$ cat src/rtl/rs_queue_pkg.sv
// Shared types for the reservation station: ROB tag/instruction widths, the operand
// record and the CDB capture helper.
package rs_queue_pkg;

  localparam int INST_WIDTH = 32;
  localparam int ROB_WIDTH  = 6;
  localparam int OPND_W     = 32;

  // Same layout as the CDB broadcast record
  typedef struct packed {
    logic                 rdy;
    logic [ROB_WIDTH-1:0] tag;
    logic [OPND_W-1:0]    data;
  } operand_t;

  function automatic operand_t snoop(input operand_t op, input logic cdb_valid,
                                     input logic [ROB_WIDTH-1:0] cdb_tag,
                                     input logic [OPND_W-1:0] cdb_data);
    operand_t r;
    r = op;
    if (cdb_valid && !op.rdy && (op.tag == cdb_tag)) begin
      r.rdy  = 1'b1;
      r.data = cdb_data;
    end
    return r;
  endfunction

endpackage

$ cat src/rtl/rs_queue_entry.sv
// One reservation-station slot: holds an instruction and its operands, captures CDB
// results, and can load a new entry or take the state of the next-younger slot.
module rs_entry
  import rs_queue_pkg::*;
#(
  parameter int NUM_SRC = 2
) (
  input  logic                          clk,
  input  logic                          reset,
  input  logic                          flush,
  input  logic                          i_shift,
  input  logic                          i_load,
  input  logic                          i_nxt_valid,
  input  logic [INST_WIDTH-1:0]         i_nxt_inst,
  input  logic [ROB_WIDTH-1:0]          i_nxt_tag,
  input  operand_t [NUM_SRC-1:0]        i_nxt_src,
  input  logic [INST_WIDTH-1:0]         i_new_inst,
  input  logic [ROB_WIDTH-1:0]          i_new_tag,
  input  operand_t [NUM_SRC-1:0]        i_new_src,
  input  logic                          i_cdb_valid,
  input  logic [ROB_WIDTH-1:0]          i_cdb_tag,
  input  logic [OPND_W-1:0]             i_cdb_data,
  output logic                          o_valid,
  output logic [INST_WIDTH-1:0]         o_inst,
  output logic [ROB_WIDTH-1:0]          o_tag,
  output operand_t [NUM_SRC-1:0]        o_src,
  output logic                          o_eligible
);

  logic                   r_valid;
  logic [INST_WIDTH-1:0]  r_inst;
  logic [ROB_WIDTH-1:0]   r_tag;
  operand_t [NUM_SRC-1:0] r_src;

  logic                   w_valid_nx;
  logic [INST_WIDTH-1:0]  w_inst_nx;
  logic [ROB_WIDTH-1:0]   w_tag_nx;
  operand_t [NUM_SRC-1:0] w_src_nx;
  logic                   w_all_rdy;

  // A load always wins over a shift; the snoop applies to whichever source is taken
  always_comb begin
    w_valid_nx = i_shift ? i_nxt_valid : r_valid;
    w_inst_nx  = i_shift ? i_nxt_inst  : r_inst;
    w_tag_nx   = i_shift ? i_nxt_tag   : r_tag;
    for (int k = 0; k < NUM_SRC; k++)
      w_src_nx[k] = snoop(i_shift ? i_nxt_src[k] : r_src[k], i_cdb_valid, i_cdb_tag, i_cdb_data);
    if (i_load) begin
      w_valid_nx = 1'b1;
      w_inst_nx  = i_new_inst;
      w_tag_nx   = i_new_tag;
      for (int k = 0; k < NUM_SRC; k++)
        w_src_nx[k] = snoop(i_new_src[k], i_cdb_valid, i_cdb_tag, i_cdb_data);
    end
  end

  always_comb begin
    w_all_rdy = 1'b1;
    for (int k = 0; k < NUM_SRC; k++)
      if (!r_src[k].rdy) w_all_rdy = 1'b0;
  end

  always_ff @(posedge clk or posedge reset) begin
    if (reset) begin
      r_valid <= 1'b0;
      r_inst  <= '0;
      r_tag   <= '0;
      r_src   <= '0;
    end else if (flush) begin
      r_valid <= 1'b0;
    end else begin
      r_valid <= w_valid_nx;
      r_inst  <= w_inst_nx;
      r_tag   <= w_tag_nx;
      r_src   <= w_src_nx;
    end
  end

  assign o_valid    = r_valid;
  assign o_inst     = r_inst;
  assign o_tag      = r_tag;
  assign o_src      = r_src;
  assign o_eligible = r_valid && w_all_rdy;

endmodule

$ cat src/rtl/rs_queue.sv
// Age-ordered reservation station with CDB snoop. Define RS_OOO_EN to dispatch the
// oldest eligible entry from any slot; otherwise only slot 0 dispatches (in order).
module rs_queue
  import rs_queue_pkg::*;
#(
  parameter int DEPTH   = 4,
  parameter int NUM_SRC = 2,
  parameter int DATA_W  = 32,
  parameter int TAG_W   = ROB_WIDTH,
  localparam int CW     = $clog2(DEPTH + 1),
  localparam int SW     = $clog2(DEPTH)
) (
  input  logic                           clk,
  input  logic                           reset,
  input  logic                           flush,
  input  logic                           in_valid,
  output logic                           in_ready,
  input  logic [INST_WIDTH-1:0]          in_inst,
  input  logic [TAG_W-1:0]               in_tag,
  input  operand_t [NUM_SRC-1:0]         in_src,
  input  logic                           cdb_valid,
  input  logic [TAG_W-1:0]               cdb_tag,
  input  logic [DATA_W-1:0]              cdb_data,
  output logic                           out_valid,
  input  logic                           out_ready,
  output logic [INST_WIDTH-1:0]          out_inst,
  output logic [TAG_W-1:0]               out_tag,
  output logic [NUM_SRC-1:0][DATA_W-1:0] out_data,
  output logic [CW-1:0]                  count
);

  logic [CW-1:0]          r_count;

  // Index DEPTH is an always-empty slot feeding the top slot's shift-in path
  logic [DEPTH:0]         w_valid;
  logic [INST_WIDTH-1:0]  w_inst [DEPTH+1];
  logic [ROB_WIDTH-1:0]   w_tag  [DEPTH+1];
  operand_t [NUM_SRC-1:0] w_src  [DEPTH+1];
  logic [DEPTH-1:0]       w_elig;
  logic [DEPTH-1:0]       w_shift;
  logic [DEPTH-1:0]       w_load;
  logic [SW-1:0]          w_sel;
  logic                   w_found;
  logic                   w_remove;
  logic                   w_ins;
  logic [CW-1:0]          w_ins_pos;
  logic                   w_unused_elig;

  assign w_valid[DEPTH] = 1'b0;
  assign w_inst[DEPTH]  = '0;
  assign w_tag[DEPTH]   = '0;
  assign w_src[DEPTH]   = '0;

  for (genvar i = 0; i < DEPTH; i++) begin : g_slot
    rs_entry #(.NUM_SRC(NUM_SRC)) u_entry (
      .clk         (clk),
      .reset       (reset),
      .flush       (flush),
      .i_shift     (w_shift[i]),
      .i_load      (w_load[i]),
      .i_nxt_valid (w_valid[i+1]),
      .i_nxt_inst  (w_inst[i+1]),
      .i_nxt_tag   (w_tag[i+1]),
      .i_nxt_src   (w_src[i+1]),
      .i_new_inst  (in_inst),
      .i_new_tag   (ROB_WIDTH'(in_tag)),
      .i_new_src   (in_src),
      .i_cdb_valid (cdb_valid),
      .i_cdb_tag   (ROB_WIDTH'(cdb_tag)),
      .i_cdb_data  (OPND_W'(cdb_data)),
      .o_valid     (w_valid[i]),
      .o_inst      (w_inst[i]),
      .o_tag       (w_tag[i]),
      .o_src       (w_src[i]),
      .o_eligible  (w_elig[i])
    );
  end

  always_comb begin
    w_sel   = '0;
    w_found = 1'b0;
`ifdef RS_OOO_EN
    for (int i = DEPTH - 1; i >= 0; i--) begin
      if (w_elig[i]) begin
        w_sel   = SW'(i);
        w_found = 1'b1;
      end
    end
`else
    w_found = w_elig[0];
`endif
  end

  assign w_unused_elig = ^w_elig;

  assign in_ready  = (r_count < CW'(DEPTH)) && !flush;
  assign w_ins     = in_valid && in_ready;
  assign w_remove  = w_found && out_ready;
  assign w_ins_pos = w_remove ? r_count - CW'(1) : r_count;

  always_comb begin
    for (int i = 0; i < DEPTH; i++) begin
      w_shift[i] = w_remove && (SW'(i) >= w_sel);
      w_load[i]  = w_ins && (w_ins_pos == CW'(i));
    end
  end

  always_comb begin
    out_valid = w_found;
    out_inst  = w_inst[w_sel];
    out_tag   = TAG_W'(w_tag[w_sel]);
    for (int k = 0; k < NUM_SRC; k++)
      out_data[k] = DATA_W'(w_src[w_sel][k].data);
  end

  always_ff @(posedge clk or posedge reset) begin
    if (reset)      r_count <= '0;
    else if (flush) r_count <= '0;
    else            r_count <= r_count + CW'(w_ins) - CW'(w_remove);
  end

  assign count = r_count;

endmodule

$ cat config.mk
export PLATFORM = asap7
export DESIGN_NAME = rs_queue
export DESIGN_NICKNAME = d
export VERILOG_FILES = /design/src/rtl/rs_queue_pkg.sv /design/src/rtl/rs_queue_entry.sv /design/src/rtl/rs_queue.sv
export SDC_FILE = /design/constraint.sdc
export NUM_CORES = 2
export LEC_CHECK = 0
export ABC_AREA = 1
export BUFFER_PORTS_ARGS = -buffer_cell BUFx2_ASAP7_75t_R
export CORE_ASPECT_RATIO = 0.5
export CORE_MARGIN = 1.2
export CORE_UTILIZATION = 45
export CORNER = BC
export DETAILED_ROUTE_END_ITERATION = 10
export MAX_ROUTING_LAYER = M5
export PLACE_DENSITY = 0.71
export SLEW_MARGIN = 30
export SYNTH_ARGS = -nofsm -noshare
export SYNTH_HDL_FRONTEND = slang
export SYNTH_SLANG_ARGS = --single-unit
$ cat constraint.sdc
# times in ps, capacitances in fF
create_clock -name clk -period 1285 [get_ports clk]
set_clock_uncertainty 5 [all_clocks]
set_input_delay 257 -clock clk [delete_from_list [all_inputs] [get_ports clk]]
set_output_delay 257 -clock clk [all_outputs]
set_load 1 [all_outputs]
==> metrics <==
Worst EP arrival=about 850 ps; largest net degree at the start of global routing=110; ratio of cells with drive above 1 in the final layout=0.116; GR Overflow Total=0; DR pass1 iterations=4; CTS tree=built; Port Buffers=266; post-CTS setup buffer count=0; DIE WIDTH=53.7 um; setup TNS=0 ps; DRC=0; Vias/cell=8.13; Tmin final=approximately 800 ps; sequential area share after synthesis=0.302; Syn Area/Cell=0.127 um2; Pwr Total=between 1500 and 2000 uW; Max Cap Violations=0; reg-to-reg endpoint=g_slot[1].u_entry.o_src[1]; M3 WL post-DR=~7800 um; kind of critical path=in2reg; cells after synthesis=4666; reg2reg setup slack=between 600 and 700 ps; Mapped Area=592 um2; root buffer cell=BUFx16f; vias in the first global route=39900; CP max stage cell=INVx2; clock-pin slew on the worst setup and hold paths=19 ps; Tcrit/Tclk final=0.623; total track usage=0.158; worst hold stages=1; sw frac=0.394; placed cells=5314; Worst Reg-to-Reg Cells=12; worst min path class=reg2reg; run status=finished clean; core region area=0.00130 mm2; Die Y-Extent=28.0 um; leak pwr=between 0.3 and 0.4 uW; average wire per standard cell=2.89 um; WL M4=1910 um; Rows=94; commonest non-fill, non-tap cell in the layout=OAI21x1; P_int=1130 uW; Most common cell on crit path=OAI21x1; Clock power frac=0.279; maximum VDD drop=around 2 mV; Worst Max-Slew Pin Slew=about 310 ps; hold wc startpoint=g_slot[3].u_entry.o_tag[5]; CTS Buffer Depth=3; Worst Path Max Fanout=88; Starting DRT DRC Count=742; Max stage delay on crit path=about 110 ps; most frequent cells in the layout=OAI21x1, NAND2x1, INVx1; final hold viol count=0; CP endpoint kind=register; total net switching power=735 uW; Sequential Power Share=0.337; P&R area growth vs syn=6.76%; Gate power share=0.385; worst-skew pair later-pin latency=about 73 ps; Die Footprint=0.00151 mm2; Unique masters post-synth=37; vias=43700; hpwl dp=9920 um; clk sinks=471; RSZ-0062 raised after global routing=no; Antenna Cells=0; GPL Wtd Cong=0.640; IO Pins=~270; WL M2=5270 um; cells along the critical path=BUFx3 > NAND3x2 > BUFx6f > NOR2x1 > OAI21x1 > NAND2x1 > NAND3x1 > BUFx3 > OAI21x1 > BUFx3 > INVx2 > OAI21x1 > OAI21x1; CTS buffer count=26; Initial Utilization=0.455; fin. max-slew vios=0; WHS Endpoint=g_slot[3].u_entry.o_tag[5]; H-tree depth=1; first-pass GRT wire length=about 23000 um; number of routed nets with antenna violations=0; cts repair resizes=0; setup violators final=0; hold_buf cts=0; Total Wirelength=15500 um; power per standard cell area=between 2000 and 3000 mW/mm2; Worst EP required=1333 ps; fin util=0.486; Nets=5231; max_slew headroom=0.0283; Synth Warn #=1; Max Clk Rate=1250 MHz; Yosys reg bits=471; Non-Filler Instances=about 5400; type of origin of the critical path=primary input; worst reg2reg startpoint=g_slot[0].u_entry.o_src[77]
[layout make-up]
class | count | area, um2
inverter | 586 | 25.9
timing repair buffer | 354 | 31.6
tap | 284 | 8.28
sequential | 471 | 179
clock inverter | 9 | 1.27
tie | 471 | 20.6
fill | 6457 | 668
clock buffer | 35 | 12.8
multi-input combinational | 3160 | 353
[through the flow]
step	hold WS (ps)	cell area [um2]	setup WS [ps]
global route	35.0	632	493
CTS	34.3	628	483
floorplan	32.8	612	117
global placement	33.7	612	413
finish	34.3	632	484
detailed placement	34.2	614	407
[kinds of logic after synthesis]
logic type / after synthesis / share of synthesized area
flops: 471 / 0.302
simple gates: 1610 / 0.293
other cells: 1 / 0.0000739
xor+xnor: 27 / 0.00732
fa+ha+maj: 1 / 0.000345
buf+inv: 1034 / 0.103
compound gates: 1522 / 0.295
[critical path: cells and delay by family]
kind,cells,cell delay [ps]
buf+inv,5,313
compound gates,4,56
simple gates,4,125
[power by group through the flow]
stage	sequential [uW]	clock (uW)	combinational, uW
3_3_place_gp	638	0	703
5_1_grt	633	537	749
3_5_place_dp	639	0	710
2_1_floorplan	645	0	599
4_1_cts	629	521	713
6_report	629	520	718
[flip-flops by register name (all words and copies together), names as in the netlist]
register	cells
g_slot.u_entry.o_src	312
g_slot.u_entry.o_valid	4
g_slot.u_entry.o_tag	24
g_slot.u_entry.o_inst	128
count	3
[how the worst max path moves through the flow]
stage	start	endpoint	slack, ps	cells past startpoint
after floorplan	reset	count[0]	117	1
after global placement	out_ready	g_slot[0].u_entry.o_inst[4]	413	11
after detailed placement	out_ready	g_slot[0].u_entry.o_inst[5]	407	11
after CTS	out_ready	g_slot[0].u_entry.o_inst[5]	483	11
after global routing	out_ready	g_slot[2].u_entry.o_src[46]	493	14
final	out_ready	g_slot[2].u_entry.o_src[46]	484	13
[per-layer routing]
layer  part of all wire  up-vias  track usage
M7                    0        -            -
M6                    0        0            -
M5                0.034        0       0.0247
M4                 0.12      394       0.0293
M3                 0.50     3215        0.256
M2                 0.34    24700        0.277
M1                    -    15400            -
[cells in the mapped netlist]
library cell | instances | area, um2
OAI21x1 | 777 | 90.6
NAND2x1 | 693 | 60.6
INVx1 | 579 | 25.3
DFFASRHQNx1 | 471 | 179
NAND3x1 | 419 | 67.2
NOR2x1 | 397 | 34.7
AOI21x1 | 343 | 40.0
BUFx2 | 342 | 24.9
AO21x1 | 227 | 19.9
BUFx3 | 90 | 7.87
OA21x2 | 55 | 5.61
OR2x2 | 40 | 3.50
AOI211x1 | 39 | 6.82
AO22x1 | 32 | 4.20
OAI22x1 | 31 | 4.52
AND2x2 | 30 | 2.62
XOR2x2 | 18 | 2.89
NOR3x1 | 16 | 2.57
OA22x2 | 11 | 1.60
XNOR2x2 | 9 | 1.44
BUFx4f | 8 | 0.933
INVx2 | 7 | 0.408
AND3x1 | 5 | 0.437
BUFx6f | 4 | 0.583
NOR2x2 | 4 | 0.583
AND4x1 | 3 | 0.306
AOI221x1 | 2 | 0.408
AOI22x1 | 2 | 0.292
BUFx12f | 2 | 0.525
NOR3x2 | 2 | 0.583
OA211x2 | 2 | 0.233
AO32x1 | 1 | 0.117
BUFx4 | 1 | 0.102
BUFx5 | 1 | 0.117
FAx1 | 1 | 0.204
NAND3x2 | 1 | 0.292
TIEHIx1 | 1 | 0.0437
Power figures use the tool's default switching activity.
